File: src/rtl/baw_game_ctrl_if.sv
// Board-side inputs of the Black-and-White game controller:
// debounced button levels and card select switches.
interface baw_game_ctrl_if #(
  parameter int NUM_CARDS = 9
);
  logic                 btn_center;
  logic                 btn_top;
  logic                 btn_bottom;
  logic                 btn_left;
  logic                 btn_right;
  logic [NUM_CARDS-1:0] sw;

  modport master (
    output btn_center, btn_top, btn_bottom,
    output btn_left, btn_right, sw
  );

  modport slave (
    input btn_center, btn_top, btn_bottom,
    input btn_left, btn_right, sw
  );
endinterface

File: src/rtl/baw_game_ctrl.sv
// Black-and-White game controller: turn order, move checks, scoring.
// Optional turn timeout auto-commit: define BAW_TURN_TIMEOUT_EN.
module baw_game_ctrl #(
  parameter int NUM_CARDS      = 9,
  parameter int VW             = $clog2(NUM_CARDS),
  parameter int RW             = $clog2(NUM_CARDS + 1),
  parameter int TIMEOUT_CYCLES = 100000000
) (
  input  logic                 clk,
  input  logic                 reset,
  baw_game_ctrl_if.slave       bus,
  output logic [2:0]           state,
  output logic [NUM_CARDS-1:0] p1_cards,
  output logic [NUM_CARDS-1:0] p2_cards,
  output logic [VW-1:0]        p1_hand,
  output logic [VW-1:0]        p2_hand,
  output logic                 p1_hand_black,
  output logic                 p2_hand_black,
  output logic [RW-1:0]        p1_black,
  output logic [RW-1:0]        p1_white,
  output logic [RW-1:0]        p2_black,
  output logic [RW-1:0]        p2_white,
  output logic [RW-1:0]        round,
  output logic [RW-1:0]        p1_wins,
  output logic [RW-1:0]        p2_wins,
  output logic [1:0]           match_result,
  output logic [1:0]           game_result,
  output logic                 move_err
);

  typedef enum logic [2:0] {
    S_INIT  = 3'b000,
    S_RASP  = 3'b001,
    S_BAWP  = 3'b010,
    S_P1    = 3'b011,
    S_P2    = 3'b100,
    S_MATCH = 3'b101,
    S_GAME  = 3'b110
  } state_t;

  localparam logic [RW-1:0] HALF  = RW'(NUM_CARDS / 2);
  localparam logic [RW-1:0] LASTR = RW'(NUM_CARDS);

  state_t      st;
  logic [4:0]  btn_now;
  logic [4:0]  btn_q;
  logic [4:0]  rise;
  logic        ev_bottom;
  logic        ev_top;
  logic        ev_center;
  logic        ev_left;
  logic        ev_right;
  logic        p1_played;
  logic        p2_played;
  logic        first_p2;
  logic        p1_may;
  logic        p2_may;
  logic        sw_onehot;
  logic [VW-1:0] sw_val;
  logic        p1_ok;
  logic        p2_ok;
  logic        game_done;

  function automatic logic [RW-1:0] pop_par(
    input logic [NUM_CARDS-1:0] c,
    input logic                 odd
  );
    pop_par = '0;
    for (int i = 0; i < NUM_CARDS; i++)
      if (c[i] && ((i % 2) == int'(odd)))
        pop_par = pop_par + 1'b1;
  endfunction

  assign state         = st;
  assign p1_black      = pop_par(p1_cards, 1'b1);
  assign p1_white      = pop_par(p1_cards, 1'b0);
  assign p2_black      = pop_par(p2_cards, 1'b1);
  assign p2_white      = pop_par(p2_cards, 1'b0);
  assign p1_hand_black = p1_played & p1_hand[0];
  assign p2_hand_black = p2_played & p2_hand[0];

  assign btn_now = {bus.btn_bottom, bus.btn_top, bus.btn_center,
                    bus.btn_left, bus.btn_right};
  assign rise    = btn_now & ~btn_q;

  // At most one event per cycle: bottom > top > center > left > right.
  always_comb begin
    ev_bottom = rise[4];
    ev_top    = rise[3] & ~rise[4];
    ev_center = rise[2] & ~|rise[4:3];
    ev_left   = rise[1] & ~|rise[4:2];
    ev_right  = rise[0] & ~|rise[4:1];
  end

  always_comb begin
    sw_val = '0;
    for (int i = 0; i < NUM_CARDS; i++)
      if (bus.sw[i]) sw_val = VW'(i);
  end

  assign sw_onehot = $onehot(bus.sw);
  assign p1_ok     = sw_onehot && ((bus.sw & p1_cards) != '0);
  assign p2_ok     = sw_onehot && ((bus.sw & p2_cards) != '0);
  assign p1_may    = !p1_played && (!first_p2 || p2_played);
  assign p2_may    = !p2_played && (first_p2 || p1_played);
  assign game_done = (p1_wins > HALF) || (p2_wins > HALF) ||
                     (round == LASTR);

`ifdef BAW_TURN_TIMEOUT_EN
  localparam int TW = $clog2(TIMEOUT_CYCLES + 1);

  logic [TW-1:0] tmo_cnt;
  logic          tmo_hit;
  logic [VW-1:0] p1_low;
  logic [VW-1:0] p2_low;

  function automatic logic [VW-1:0] low_of(
    input logic [NUM_CARDS-1:0] c
  );
    low_of = '0;
    for (int i = NUM_CARDS - 1; i >= 0; i--)
      if (c[i]) low_of = VW'(i);
  endfunction

  assign tmo_hit = (tmo_cnt == TW'(TIMEOUT_CYCLES - 1));
  assign p1_low  = low_of(p1_cards);
  assign p2_low  = low_of(p2_cards);
`else
  logic unused_tmo;
  assign unused_tmo = (TIMEOUT_CYCLES > 0);
`endif

  always_ff @(posedge clk) begin
    if (reset) btn_q <= '0;
    else       btn_q <= btn_now;
  end

  always_ff @(posedge clk) begin
    move_err <= 1'b0;
    if (reset || (ev_bottom && st != S_INIT)) begin
      st           <= S_INIT;
      p1_cards     <= '1;
      p2_cards     <= '1;
      p1_hand      <= '0;
      p2_hand      <= '0;
      p1_played    <= 1'b0;
      p2_played    <= 1'b0;
      first_p2     <= 1'b0;
      round        <= RW'(1);
      p1_wins      <= '0;
      p2_wins      <= '0;
      match_result <= 2'b00;
      game_result  <= 2'b00;
`ifdef BAW_TURN_TIMEOUT_EN
      tmo_cnt      <= '0;
`endif
    end else begin
      unique case (st)
        S_INIT: if (ev_center) st <= S_RASP;
        S_RASP: if (ev_top) st <= S_BAWP;
        S_BAWP: begin
          if (ev_left && p1_may) begin
            st <= S_P1;
`ifdef BAW_TURN_TIMEOUT_EN
            tmo_cnt <= '0;
`endif
          end else if (ev_right && p2_may) begin
            st <= S_P2;
`ifdef BAW_TURN_TIMEOUT_EN
            tmo_cnt <= '0;
`endif
          end else if (ev_center && p1_played && p2_played) begin
            st <= S_MATCH;
            if (p1_hand > p2_hand) begin
              match_result <= 2'b01;
              p1_wins      <= p1_wins + 1'b1;
              first_p2     <= 1'b0;
            end else if (p2_hand > p1_hand) begin
              match_result <= 2'b10;
              p2_wins      <= p2_wins + 1'b1;
              first_p2     <= 1'b1;
            end else begin
              match_result <= 2'b11;
            end
          end
        end
        S_P1: begin
          if (ev_top && p1_ok) begin
            p1_cards[sw_val] <= 1'b0;
            p1_hand          <= sw_val;
            p1_played        <= 1'b1;
            st               <= S_BAWP;
          end
`ifdef BAW_TURN_TIMEOUT_EN
          else if (tmo_hit) begin
            p1_cards[p1_low] <= 1'b0;
            p1_hand          <= p1_low;
            p1_played        <= 1'b1;
            st               <= S_BAWP;
          end
`endif
          else if (ev_top) move_err <= 1'b1;
`ifdef BAW_TURN_TIMEOUT_EN
          tmo_cnt <= tmo_cnt + 1'b1;
`endif
        end
        S_P2: begin
          if (ev_top && p2_ok) begin
            p2_cards[sw_val] <= 1'b0;
            p2_hand          <= sw_val;
            p2_played        <= 1'b1;
            st               <= S_BAWP;
          end
`ifdef BAW_TURN_TIMEOUT_EN
          else if (tmo_hit) begin
            p2_cards[p2_low] <= 1'b0;
            p2_hand          <= p2_low;
            p2_played        <= 1'b1;
            st               <= S_BAWP;
          end
`endif
          else if (ev_top) move_err <= 1'b1;
`ifdef BAW_TURN_TIMEOUT_EN
          tmo_cnt <= tmo_cnt + 1'b1;
`endif
        end
        S_MATCH: begin
          if (ev_top) begin
            if (game_done) begin
              st <= S_GAME;
              if (p1_wins > p2_wins)      game_result <= 2'b01;
              else if (p2_wins > p1_wins) game_result <= 2'b10;
              else                        game_result <= 2'b11;
            end else begin
              st           <= S_RASP;
              round        <= round + 1'b1;
              p1_played    <= 1'b0;
              p2_played    <= 1'b0;
              match_result <= 2'b00;
            end
          end
        end
        S_GAME: ;
        default: st <= S_INIT;
      endcase
    end
  end

endmodule

File: src/flat_wrapper.sv
// flat-port wrapper written by rule: the top's interface ports become plain ports
module baw_game_ctrl_flat 
#(
  parameter int NUM_CARDS      = 9,
  parameter int VW             = $clog2(NUM_CARDS),
  parameter int RW             = $clog2(NUM_CARDS + 1),
  parameter int TIMEOUT_CYCLES = 100000000
)
  (clk, reset, state, p1_cards, p2_cards, p1_hand, p2_hand, p1_hand_black, p2_hand_black, p1_black, p1_white, p2_black, p2_white, round, p1_wins, p2_wins, match_result, game_result, move_err, bus_btn_center, bus_btn_top, bus_btn_bottom, bus_btn_left, bus_btn_right, bus_sw);
  baw_game_ctrl_if #(.NUM_CARDS(NUM_CARDS)) bus_i ();
  input  logic clk;
  input  logic reset;
  output logic [2:0] state;
  output logic [NUM_CARDS-1:0] p1_cards;
  output logic [NUM_CARDS-1:0] p2_cards;
  output logic [VW-1:0] p1_hand;
  output logic [VW-1:0] p2_hand;
  output logic p1_hand_black;
  output logic p2_hand_black;
  output logic [RW-1:0] p1_black;
  output logic [RW-1:0] p1_white;
  output logic [RW-1:0] p2_black;
  output logic [RW-1:0] p2_white;
  output logic [RW-1:0] round;
  output logic [RW-1:0] p1_wins;
  output logic [RW-1:0] p2_wins;
  output logic [1:0] match_result;
  output logic [1:0] game_result;
  output logic move_err;
  input wire logic [$bits(bus_i.btn_center)-1:0] bus_btn_center;
  input wire logic [$bits(bus_i.btn_top)-1:0] bus_btn_top;
  input wire logic [$bits(bus_i.btn_bottom)-1:0] bus_btn_bottom;
  input wire logic [$bits(bus_i.btn_left)-1:0] bus_btn_left;
  input wire logic [$bits(bus_i.btn_right)-1:0] bus_btn_right;
  input wire logic [$bits(bus_i.sw)-1:0] bus_sw;
  assign bus_i.btn_center = bus_btn_center;
  assign bus_i.btn_top = bus_btn_top;
  assign bus_i.btn_bottom = bus_btn_bottom;
  assign bus_i.btn_left = bus_btn_left;
  assign bus_i.btn_right = bus_btn_right;
  assign bus_i.sw = bus_sw;
  baw_game_ctrl #(.NUM_CARDS(NUM_CARDS), .VW(VW), .RW(RW), .TIMEOUT_CYCLES(TIMEOUT_CYCLES)) u_core (.clk(clk), .reset(reset), .bus(bus_i), .state(state), .p1_cards(p1_cards), .p2_cards(p2_cards), .p1_hand(p1_hand), .p2_hand(p2_hand), .p1_hand_black(p1_hand_black), .p2_hand_black(p2_hand_black), .p1_black(p1_black), .p1_white(p1_white), .p2_black(p2_black), .p2_white(p2_white), .round(round), .p1_wins(p1_wins), .p2_wins(p2_wins), .match_result(match_result), .game_result(game_result), .move_err(move_err));
endmodule
File: config.mk
export PLATFORM = asap7
export DESIGN_NAME = baw_game_ctrl_flat
export DESIGN_NICKNAME = d
export VERILOG_FILES = /design/src/rtl/baw_game_ctrl_if.sv /design/src/rtl/baw_game_ctrl.sv /design/src/flat_wrapper.sv
export SDC_FILE = /design/constraint.sdc
export NUM_CORES = 1
export LEC_CHECK = 0
export ABC_AREA = 1
export BUFFER_PORTS_ARGS = -buffer_cell BUFx2_ASAP7_75t_R
export CORE_ASPECT_RATIO = 1.2
export CORE_MARGIN = 0.5
export CORE_UTILIZATION = 40
export CORNER = BC
export DETAILED_ROUTE_END_ITERATION = 8
export GPL_ROUTABILITY_DRIVEN = 0
export PLACE_DENSITY = 0.64
export SLEW_MARGIN = 25
export SYNTH_ARGS = -nofsm -noshare
export SYNTH_HDL_FRONTEND = slang
export SYNTH_SLANG_ARGS = --single-unit
File: constraint.sdc
# times in ps, capacitances in fF
create_clock -name clk -period 390 [get_ports clk]
set_input_delay 58.5 -clock clk [delete_from_list [all_inputs] [get_ports clk]]
set_output_delay 58.5 -clock clk [all_outputs]
set_load 10 [all_outputs]
Word level (Yosys, flattened, before mapping) --
Cells that the tools add are included.
Cells by class: muxes and demuxes 60, reductions and logical operators 45, add/sub/neg operators 25, $lt $le $gt $ge 8, eq/ne operators 18, bitwise operators 19
Operators by type and width (count):
- $add A4 B1 Y4 const B | 17
- $mux W4 | 15
- $mux W3 | 13
- $and A9 B9 Y9 | 4
- $pmux W3 S7 | 1
- $mux W2 | 9
- $reduce_bool A9 Y1 | 2
- $mux W1 | 17
- $gt A4 B4 Y1 | 4
- $add A4 B4 Y4 | 3
- $logic_and A1 B1 Y1 | 12
- $ne A2 B1 Y1 const B | 6
- $reduce_and A6 Y1 | 2
- $reduce_and A5 Y1 | 2
- $eq A3 B3 Y1 const B | 3
- $not A9 Y9 | 1
- $add A1 B1 Y2 | 4
- $gt A4 B3 Y1 const B | 2
- $reduce_and A4 Y1 | 2
- $reduce_bool A2 Y1 | 4
- $reduce_and A7 Y1 | 1
- $and A1 B1 Y1 | 6
- $eq A3 B2 Y1 const B | 2
- $logic_not A1 Y1 | 6
- other kinds (22) | 37
Storage, ports and cells: input bits 16, logic and storage cells 190, bits in registers 54, output and inout bits 64

Longest topological paths before layout --
Gate-level depths: netlist (run 1).
depth in word-level cells 14, gate-level depth with buffers 12, gate-level depth less buffers 10

Least setup slack after synthesis (run 1) --
OpenSTA, ideal clock, no wires.
path type register to output, from register u_core.p2_cards[1], to output p2_black[1], path buffers 0, arrival time 208.0 ps, stages on the path, launching flop included 5, required time 331.5 ps, setup slack 123.5 ps, cells stage by stage DFFHQNx1 -> INVx1 -> XOR2x2 -> AND3x1 -> NOR2x1
Between the ends: cells in the longest elaborated chain, start to end 7
RTL lines:
- start, declared | line baw_game_ctrl.sv:14 | output logic [NUM_CARDS-1:0] p2_cards,
- start signal, assigned | line baw_game_ctrl.sv:143 | p2_cards <= '1;
- start signal, assigned by index | line baw_game_ctrl.sv:209 | p2_cards[sw_val] <= 1'b0;
- $mux W1 * | line baw_game_ctrl.sv:70 | if (c[i] && ((i % 2) == int'(odd)))
- $add A4 B1 Y4 | line baw_game_ctrl.sv:71 | pop_par = pop_par + 1'b1;
- $mux W4 * | line baw_game_ctrl.sv:70
- $add A4 B1 Y4 | line baw_game_ctrl.sv:71
- $mux W4 * | line baw_game_ctrl.sv:70
- $add A4 B1 Y4 | line baw_game_ctrl.sv:71
- $mux W4 * | line baw_game_ctrl.sv:70
- end, declared | line flat_wrapper.sv:22 | output logic [RW-1:0] p2_black;
Every way passes the cells marked *; elsewhere a longest branch is shown, timed or not.

Final worst setup path (run 1) --
from register u_core.p2_cards[4], to output p2_white[1]
Between the ends: cells in the longest elaborated chain, start to end 5
RTL lines:
- $mux W4 * | line baw_game_ctrl.sv:70
- $add A4 B1 Y4 | line baw_game_ctrl.sv:71
- $mux W4 * | line baw_game_ctrl.sv:70
- $add A4 B1 Y4 | line baw_game_ctrl.sv:71
- $mux W4 * | line baw_game_ctrl.sv:70
- end, declared | line flat_wrapper.sv:23 | output logic [RW-1:0] p2_white;
Marks and branches as above.

==> results of run 1 <==
synth_stat cells:
| cell type | count |
|---|---|
| NAND3x1 | 2 |
| NAND2x2 | 1 |
| XOR2x1 | 4 |
| INVx2 | 1 |
| FAx1 | 1 |
| AO21x1 | 36 |
| AOI22x1 | 8 |
| AO22x1 | 2 |
| AOI221x1 | 1 |
| NAND2x1 | 40 |
| XNOR2x2 | 1 |
| BUFx2 | 8 |
| MAJx2 | 6 |
| NOR3x1 | 1 |
| AOI21x1 | 18 |
| OA211x2 | 4 |
| NOR2x1 | 44 |
| OA21x2 | 12 |
| BUFx3 | 4 |
| AND4x1 | 4 |
| TIELOx1 | 1 |
| OR2x2 | 3 |
| AO32x1 | 1 |
| XOR2x2 | 20 |
| OR3x1 | 2 |
| AND3x1 | 27 |
| XNOR2x1 | 2 |
| BUFx12f | 1 |
| OAI21x1 | 16 |
| BUFx6f | 5 |
| AOI211x1 | 4 |
| OR2x6 | 1 |
| DFFHQNx1 | 54 |
| AO221x1 | 1 |
| OR4x1 | 4 |
| INVx1 | 84 |
| NOR2x2 | 2 |
| NAND3x2 | 1 |
| AND2x2 | 24 |
logic make-up after synthesis:
kind of cell	after synthesis	synth area share (%)
and+or+nand+nor	156	27.41
AOI/OAI and AO/OA	103	21.63
buffers and inverters	103	10.73
DFF	54	29.88
xor gates and xnor gates	27	8.382
adders and majority gates	7	1.881
other	1	0.08299
final timing paths:
check	start	to	slack, ps	depth (start not counted)
max	u_core.p2_cards[4]$_SDFFE_PP1P_	p2_white[1]	84	7
min	bus_btn_center	u_core.btn_q[2]$_SDFF_PP0_	22	2
max reg2reg	u_core.p2_hand[3]$_SDFFE_PP0P_	u_core.p2_wins[1]$_SDFFE_PP0P_	160	10
min reg2reg	u_core.p1_cards[8]$_SDFFE_PP1P_	u_core.p1_cards[8]$_SDFFE_PP1P_	40	1
layout make-up:
cell class                      count  area share (%)
Sequential cell                    54           26.21
Tap cell                           92           4.465
Timing Repair Buffer               76           9.245
Clock buffer                        8           1.553
Inverter                           85           6.212
Tie cell                            4          0.2912
Multi-Input combinational cell    293           52.03
flip-flops by register name (all words and copies together) (netlist names):
| register | count |
|---|---|
| u_core.btn_q | 5 |
| u_core.p1_cards | 9 |
| u_core.p1_played | 1 |
| u_core.p1_wins | 4 |
| u_core.state | 3 |
| u_core.first_p2 | 1 |
| u_core.p2_played | 1 |
| u_core.p1_hand | 4 |
| u_core.p2_hand | 4 |
| u_core.move_err | 1 |
| u_core.p2_cards | 9 |
| u_core.round | 4 |
| u_core.match_result | 2 |
| u_core.game_result | 2 |
| u_core.p2_wins | 4 |
worst max-delay path: stages, from the launching register on:
cell      delay, ps
DFFHQNx1         47
INVx1            23
OR3x1            27
AOI22x1          17
XOR2x2           27
NAND2x1          10
XOR2x2           26
BUFx2            25
metrics by stage:
step / std cells / total power [mW] / worst slack, ps
after global routing: 612 / 0.5021 / 73.78
final: 612 / 0.4891 / 84.26
after floorplan: 454 / 0.3597 / 123.5
after global placement: 604 / 0.3714 / 126.3
after detailed placement: 604 / 0.3720 / 123.8
after CTS: 612 / 0.4912 / 81.20
routing by layer:
| metal | share of wire [%] | GRT usage, % | up-vias |
|---|---|---|---|
| M7 | 0 | 0 | - |
| M6 | 0 | 0 | 0 |
| M5 | 3.3 | 2.231 | 0 |
| M4 | 5.4 | 2.184 | 49 |
| M3 | 54 | 19.26 | 162 |
| M2 | 37 | 16.26 | 2026 |
| M1 | - | - | 1550 |
report_power, final:
| part | total (mW) | internal, mW | switching [mW] | leakage (nW) |
|---|---|---|---|---|
| Clock | 0.126 | 0.0578 | 0.0684 | 0.739 |
| Sequential | 0.220 | 0.214 | 0.00603 | 8.09 |
| Combinational | 0.142 | 0.0521 | 0.0903 | 32.4 |
| Total | 0.489 | 0.324 | 0.165 | 41.2 |
==> summary.md, run 1 <==
| Metric | Value |
|---|---|
| Status | `complete, no violations` |
| Mapped Area | `52.71 um^2` |
| Cell count after synthesis | `451` |
| Rel. slew slack | `67.85%` |
| Worst-path maximum fanout | `6` |
| Layout Nets | `536` |
| Cell taking the most area after synthesis | `DFFHQNx1` |
| Largest net degree at the start of global routing | `33` |
| Final period utilization | `78.39%` |
| # IOs | `80` |
| DRC Markers | `0` |
| Register area share after synthesis | `29.88%` |
| # resized after CTS | `0` |
| CTS tree | `done` |
| Post-detail-place hpwl | `840.5 um` |
| Worst hold slack | `22.48 ps` |
| Leakage | `41.24 nW` |
| Mapped Avg Cell Area | `0.1169 um^2` |
| Commonest cells after routing, fill and taps aside | `INVx1, BUFx2, DFFHQNx1` |
| Share of the synthesized area in the top cell type | `29.88%` |
| Post-DRT Antenna Nets | `0` |
| Rows | `46` |
| Vias after detailed routing | `3787` |
| Initial Utilization | `40.72%` |
| Worst skew pair latency | `46 ps` |
| First-pass GRT wire length | `1.667 mm` |
| Number of global-route vias before repair | `3685` |
| Drt total wl | `1.032 mm` |
| Postcts setup bufs | `0` |
| Root Driver | `BUFx4` |
| Warning count from the yosys run | `1` |
| CP Class | `reg2out` |
| Utilization of the core after routing | `46.42%` |
| CTS Hold Buffers Added | `0` |
| Worst Path Arrival | `247 ps` |
| Setup TNS | `0 ps` |
| Final setup vio count | `0` |
| Tightest Pin Transition | `102.9 ps` |
| PortBufs | `75` |
| DR WL/cell | `1.686 um` |
| Worst Skew | `3.989 ps` |
| F_max | `3.271 GHz` |
| Fillers | `741` |
| FF/Latch Area | `15.75 um^2` |
| Max_cap viols | `0` |
| Tmin final | `305.7 ps` |
| CP required | `332 ps` |
| Final slew viol count | `0` |
| Die X | `11.48 um` |
| Number of DRC markers in iteration 0 | `72` |
| Placed Area | `59.15 um^2` |
| GRT Overall Usage | `8.335%` |
| Maximum vdd drop | `3008 uV` |
| Fraction of layout cells with a size suffix above 1 | `30.77%` |
| Power Dens Cells | `8141 mW/mm^2` |
| RSZ-0062 raised after global routing | `false` |
| Router iterations before antenna repair | `2` |
| CP Capture Type | `output pin` |
| Commonest non-fill, non-tap cell in the layout | `INVx1` |
| Core area | `129.4 um^2` |
| Area Overhead vs Synth | `14.00%` |
| Clock buffer depth | `2` |
| Fin. Hold Viols | `0` |
| Die Y | `13.57 um` |
| Die Area | `155.8 um^2` |
| Worst hold-check path type | `in2reg` |
| Wl on M2 | `382 um` |
| TritonCTS Sinks | `54` |
| Overflow after GRT | `0` |
| Clock buffer count from CTS | `5` |
| Worst setup SP type | `flip-flop` |
| DR vias/cell | `6.188` |
| H-tree Lvls | `2` |
| WL M4 | `56 um` |
| Top post-synthesis cells by area | `DFFHQNx1, NOR2x1, INVx1` |
| Final Cell Area | `60.08 um^2` |
| Count of cell types in the netlist | `39` |
| Multi-input logic area | `31.26 um^2` |
| Synthesized flop and latch total | `54` |
| Clock-pin transition on the worst setup and hold timing paths | `24 ps` |
| # diodes | `0` |
| M3 WL post-DR | `558 um` |
(Power assumes the default switching activity.)
==> inputs of run 2 (changes only) <==
- PLACE_DENSITY: 0.64 -> 0.67
- clock period: 390 -> 270 ps (I/O delays scaled with it)
==> run 2 against run 1 <==
Compared with the run above:
- register-to-register slack worse by 110 ps
- clock power is 51% higher
- utilization is 0.60 points higher
- power is 47% higher
- clock-buffer cell count is 1 lower
- sequential share of layout area is 0.28 points lower
- wire length is 1.6% higher
- worst hold slack worse by 17 ps
- critical path type unchanged
- largest power group unchanged
- clock skew is 0.27 ps lower
- first-iteration DRC count is 31% lower
==> summary.md, run 2 (synthesis results as in run 1) <==
| Metric | Value |
|---|---|
| H-tree Lvls | `2 (unchanged)` |
| Initial Utilization | `40.72% (unchanged)` |
| Die X | `11.48 um (unchanged)` |
| Number of global-route vias before repair | `3787 (+2.8%)` |
| Placed Cells | `606 (+0.33%)` |
| Drt total wl | `1.048 mm (+1.6%)` |
| Worst setup SP type | `flip-flop` |
| Tmin final | `265.6 ps` |
| Die Y | `13.57 um (unchanged)` |
| Rows | `46 (unchanged)` |
| Fin. Hold Viols | `0 (unchanged)` |
| Post-detail-place hpwl | `856.5 um (+1.9%)` |
| WL M4 | `65 um (+16%)` |
| Tightest Pin Transition | `95.97 ps (-6.909 ps)` |
| DR WL/cell | `1.699 um (+0.73%)` |
| Fraction of layout cells with a size suffix above 1 | `32.19% (+1.4 points)` |
| Clock buffer depth | `2 (unchanged)` |
| Commonest non-fill, non-tap cell in the layout | `INVx1` |
| RSZ-0062 raised after global routing | `true` |
| Leakage | `42.47 nW (+3.0%)` |
| Root Driver | `BUFx4` |
| Die Area | `155.8 um^2 (unchanged)` |
| Final Non-Filler Cells | `617 (+0.82%)` |
| First-pass GRT wire length | `1.706 mm (+2.3%)` |
| Post-DRT Antenna Nets | `0 (unchanged)` |
| DR vias/cell | `6.182 (-0.10%)` |
| Delay-heaviest family, CP | `flip-flops` |
| Router iterations before antenna repair | `4 (+2)` |
| # IOs | `80 (unchanged)` |
| Max_cap viols | `0 (unchanged)` |
| Worst skew pair latency | `45 ps (about the same)` |
| Final slew viol count | `0 (unchanged)` |
| Final setup vio count | `0 (unchanged)` |
| Clock buffer count from CTS | `5 (unchanged)` |
| Largest net degree at the start of global routing | `26 (-21%)` |
| CTS Hold Buffers Added | `0 (unchanged)` |
| CP Class | `reg2out` |
| CP Capture Type | `output pin` |
| Worst Skew | `3.717 ps (-0.2722 ps)` |
| Power Dens Cells | `11780 mW/mm^2 (+45%)` |
| Status | `complete, no violations` |
| CTS tree | `done` |
| Core area | `129.4 um^2 (unchanged)` |
| Critical-path cell list | `INVx2 -> OR3x1 -> AOI22x1 -> OR2x2 -> AO32x1 -> XOR2x2 -> BUFx6f` |
| TritonCTS Sinks | `54 (unchanged)` |
| Largest regs | `u_core.p1_cards: 9 flops, u_core.p2_cards: 9 flops, u_core.btn_q: 5 flops` |
| Rel. slew slack | `70.01% (+2.2 points)` |
| Worst path buffer plus inverter count | `2 (unchanged)` |
| Final Worst Setup Slack | `4.408 ps (-79.86 ps)` |
| F_max | `3.765 GHz` |
| Final period utilization | `98.37%` |
| Placement Setup Slack | `22.13 ps (-101.7 ps)` |
| Final Power | `0.7166 mW (+47%)` |
| Crit-path slowest cell | `DFFHQNx2` |
| Worst hold-check path type | `in2reg` |
| Overflow after GRT | `0 (unchanged)` |
| Worst Path Arrival | `225 ps (-22 ps)` |
| # diodes | `0 (unchanged)` |
| Number of DRC markers in iteration 0 | `50 (-31%)` |
| Commonest cells after routing, fill and taps aside | `INVx1, BUFx2, DFFHQNx1` |
| Worst path max stage delay | `51 ps (+4 ps)` |
| Vias after detailed routing | `3814 (+0.71%)` |
| GRT Overall Usage | `8.407% (+0.072 points)` |
| Wl on M2 | `374 um (-2.1%)` |
| M3 WL post-DR | `563 um (+0.90%)` |
| CP required | `230 ps (-102 ps)` |
| Clock-pin transition on the worst setup and hold timing paths | `23 ps (about the same)` |
| Area Overhead vs Synth | `15.46%` |
| DRC Markers | `0 (unchanged)` |
| Maximum vdd drop | `4196 uV (+39%)` |
| Layout Nets | `542 (+1.1%)` |
| Worst-path maximum fanout | `4 (-2)` |
| PortBufs | `75 (unchanged)` |
| Fillers | `672 (-9.3%)` |
| Top Layer Used | `M5` |
[run 2: cell count changes in the layout (fill, tap and decap cells not counted), sizes merged]
cell  previous run  this run
BUF             84        89
[run 2: path summary, 6_finish.rpt]
check,startpoint,to,slack [ps],depth (start not counted)
setup / recovery,u_core.p2_cards[0]$_SDFFE_PP1P_,p2_white[1],4,7
hold reg to reg,u_core.p1_cards[8]$_SDFFE_PP1P_,u_core.p1_cards[8]$_SDFFE_PP1P_,40,1
hold / removal,bus_btn_left,u_core.btn_q[1]$_SDFF_PP0_,6,2
setup reg to reg,u_core.p2_hand[3]$_SDFFE_PP0P_,u_core.p2_wins[1]$_SDFFE_PP0P_,45,10
[run 2: metrics by stage]
step | utilization, % | hold WS [ps] | cell area, um^2 | TNS, ps
after global routing | 47.02 | 4.241 | 60.86 | -2.145
after floorplan | - | 38.20 | 52.84 | 0
after detailed placement | 45.88 | 40.66 | 59.38 | 0
final | 47.02 | 5.793 | 60.86 | 0
after CTS | 46.85 | 5.931 | 60.64 | 0
after global placement | 45.88 | 39.66 | 59.38 | 0
[run 2: layer usage]
metal  global-route usage, %  vias to the layer above
M1                         -                     1567
M2                     16.23                     2003
M3                     19.10                      193
M4                     2.362                       51
M5                     2.741                        0
M6                         0                        0
M7                         0                        -
[run 2: layout make-up]
class	count	area [um^2]	share of cell area, %
Multi-Input combinational cell	293	31.26	51.37
Sequential cell	54	15.78	25.92
Tie cell	4	0.1750	0.2875
Timing Repair Buffer	82	6.226	10.23
Inverter	85	3.762	6.181
Clock buffer	7	0.9769	1.605
Tap cell	92	2.683	4.408
[run 2: timing repair]
item	4_1_cts	5_1_grt
pin swaps	1	5
setup endpoints to repair	2	2
hold endpoints to repair	0	0
setup buffers	3	2
resized for setup	5	3
[run 2: power breakdown]
| part | leakage [nW] | switching [mW] | internal (mW) |
|---|---|---|---|
| clock network | 0.837 | 0.0954 | 0.0948 |
| logic | 33.5 | 0.131 | 0.0765 |
| registers | 8.13 | 0.00870 | 0.310 |
==> inputs of run 3 (changes only) <==
- SETUP_SLACK_MARGIN: default -> 40.0
==> run 3 against run 2 <==
Compared with the run above:
- register-to-register slack gained 5 ps
- utilization grew 1.8 points
- via count grew 2.5%
- critical endpoint unchanged
- critical path type unchanged
- wire length grew 2.8%
- die area is the same
==> summary.md, run 3 (synthesis results as in run 1) <==
| Metric | Value |
|---|---|
| Largest regs | `u_core.p1_cards: 9 flops, u_core.p2_cards: 9 flops, u_core.btn_q: 5 flops` |
| Fin. Hold Viols | `0 (unchanged)` |
| Worst setup SP type | `flip-flop` |
| Crit-path slowest cell | `DFFHQNx2` |
| Initial Utilization | `40.72% (unchanged)` |
| Logic gate share of total power | `29.6% (+0.6 points)` |
| Switching power | `0.2393 mW (+1.6%)` |
| Router iterations before antenna repair | `4 (unchanged)` |
| Final period utilization | `97.82% (-0.55 points)` |
| Area Overhead vs Synth | `19.81%` |
| Wl on M2 | `394 um (+5.3%)` |
| Die X | `11.48 um (unchanged)` |
| Layout Nets | `555 (+2.4%)` |
| Worst path max stage delay | `54 ps (+3 ps)` |
| Worst hold-check path type | `in2reg` |
| Number of DRC markers in iteration 0 | `69 (+38%)` |
| Post-DRT Antenna Nets | `0 (unchanged)` |
| Final Power | `0.7095 mW (-1.0%)` |
| DR WL/cell | `1.707 um (+0.49%)` |
| Worst Skew | `4.317 ps (+0.6000 ps)` |
| First-pass GRT wire length | `1.744 mm (+2.2%)` |
| WL M4 | `72 um (+11%)` |
| Clock buffer count from CTS | `5 (unchanged)` |
| Tmin final | `264.1 ps (-1.476 ps)` |
| Commonest cells after routing, fill and taps aside | `INVx1, BUFx2, DFFHQNx1` |
| Drt total wl | `1.077 mm (+2.8%)` |
| Commonest non-fill, non-tap cell in the layout | `INVx1` |
| Most used cell, CP | `XOR2x2` |
| Sequential power share | `44.9% (+0.5 points)` |
| GRT Overall Usage | `8.600% (+0.19 points)` |
| Tightest Pin Transition | `101.0 ps (+5.011 ps)` |
| Root Driver | `BUFx4` |
| Placed Cells | `605 (-0.17%)` |
| CP Capture Type | `output pin` |
| Final Non-Filler Cells | `631 (+2.3%)` |
| TritonCTS Sinks | `54 (unchanged)` |
| Largest net degree at the start of global routing | `26 (unchanged)` |
| Max_cap viols | `0 (unchanged)` |
| Leakage | `46.08 nW (+8.5%)` |
| Placement Setup Slack | `22.90 ps (+0.7682 ps)` |
| Clock-pin transition on the worst setup and hold timing paths | `23 ps (about the same)` |
| Rel. slew slack | `68.44% (-1.6 points)` |
| Utilization of the core after routing | `48.78% (+1.8 points)` |
| Number of global-route vias before repair | `3763 (-0.63%)` |
| DRC Markers | `0 (unchanged)` |
| H-tree Lvls | `2 (unchanged)` |
| Power Dens Cells | `11240 mW/mm^2 (-4.6%)` |
| Vias after detailed routing | `3908 (+2.5%)` |
| Switch share | `33.74% (+0.88 points)` |
| # IOs | `80 (unchanged)` |
| CP Class | `reg2out` |
| # diodes | `0 (unchanged)` |
| Die Y | `13.57 um (unchanged)` |
| CTS tree | `done` |
| Worst-path maximum fanout | `5 (+1)` |
| Critical-path cell list | `INVx3 -> OR3x1 -> AOI22x1 -> XOR2x2 -> NAND2x1 -> XOR2x2 -> BUFx6f` |
| Die Area | `155.8 um^2 (unchanged)` |
| Final Worst Setup Slack | `5.884 ps (+1.476 ps)` |
| CP required | `230 ps (about the same)` |
| Overflow after GRT | `0 (unchanged)` |
| Status | `complete, no violations` |
| Core area | `129.4 um^2 (unchanged)` |
| CTS Hold Buffers Added | `0 (unchanged)` |
| Delay-heaviest family, CP | `XOR/XNOR gates` |
| Rows | `46 (unchanged)` |
| Worst path buffer plus inverter count | `2 (unchanged)` |
| RSZ-0062 raised after global routing | `true` |
| Clock group share of total power | `25.5% (-1.0 points)` |
| Final setup vio count | `0 (unchanged)` |
| F_max | `3.786 GHz (+0.56%)` |
| Placed Area | `59.57 um^2 (+0.32%)` |
| Pint | `0.4701 mW (-2.3%)` |
| Clock buffer depth | `2 (unchanged)` |
| Fraction of layout cells with a size suffix above 1 | `36.55% (+4.4 points)` |
| Maximum vdd drop | `4310 uV (+2.7%)` |
| Final Cell Area | `63.15 um^2 (+3.8%)` |
| PortBufs | `75 (unchanged)` |
| Worst skew pair latency | `45 ps (about the same)` |
| Final slew viol count | `0 (unchanged)` |
| Post-detail-place hpwl | `847.7 um (-1.0%)` |
| Worst Path Arrival | `224 ps (about the same)` |
| DR vias/cell | `6.193 (+0.19%)` |
| M3 WL post-DR | `581 um (+3.2%)` |
==> run 3: cell count changes in the layout (fill, tap and decap cells not counted), moves of 2 or more <==
| cell | delta |
|---|---|
| BUFx3 | +11 |
| INVx1 | -11 |
| BUFx6f | +10 |
| INVx2 | +9 |
| BUFx2 | -8 |
| INVx3 | +2 |
| NOR2x2 | +2 |
==> run 3: stage by stage <==
| stage | TNS, ps | hold slack (ps) |
|---|---|---|
| final | 0 | 6.200 |
| after global routing | -0.4436 | 5.105 |
| after CTS | 0 | 5.768 |
| after detailed placement | 0 | 40.46 |
| after global placement | 0 | 39.88 |
| after floorplan | 0 | 38.20 |
==> run 3: metal layers <==
layer	GRT usage [%]	vias up	part of all wire, %
M5	1.935	0	2.6
M1	-	1589	-
M4	2.311	41	6.7
M6	0	0	0
M7	0	-	0
M2	17.82	2095	37
M3	19.24	183	54
==> run 3: cell type report <==
| type | count | area [um^2] |
|---|---|---|
| Clock buffer | 8 | 0.9331 |
| Fill cell | 715 | 66.30 |
| Inverter | 85 | 3.951 |
| Multi-Input combinational cell | 294 | 31.64 |
| Sequential cell | 54 | 15.78 |
| Tap cell | 92 | 2.683 |
| Tie cell | 4 | 0.1750 |
| Timing Repair Buffer | 94 | 7.990 |
==> run 3: power by group through the flow <==
stage | Sequential [mW] | Combinational (mW) | Clock, mW
after CTS | 0.318 | 0.210 | 0.183
after global placement | 0.331 | 0.207 | 0
after global routing | 0.319 | 0.219 | 0.191
after floorplan | 0.330 | 0.190 | 0
after detailed placement | 0.331 | 0.209 | 0
final | 0.318 | 0.210 | 0.181
==> run 3: worst paths after layout <==
kind	startpoint	to	slack [ps]	cells past startpoint
worst max-delay path	u_core.p2_cards[2]$_SDFFE_PP1P_	p2_white[1]	6	7
worst min-delay path	bus_btn_right	u_core.btn_q[0]$_SDFF_PP0_	6	2
worst max register to register	u_core.state[0]$_SDFFE_PP0P_	u_core.p1_hand[0]$_SDFFE_PP0P_	50	5
worst min register to register	u_core.p1_cards[8]$_SDFFE_PP1P_	u_core.p1_cards[8]$_SDFFE_PP1P_	41	1
==> run 3: repair_timing <==
action,CTS,global route
setup buffers,14,3
endpoints found under the setup margin,11,21
gates cloned,0,1
gates resized for setup,27,12
pin swaps,8,5
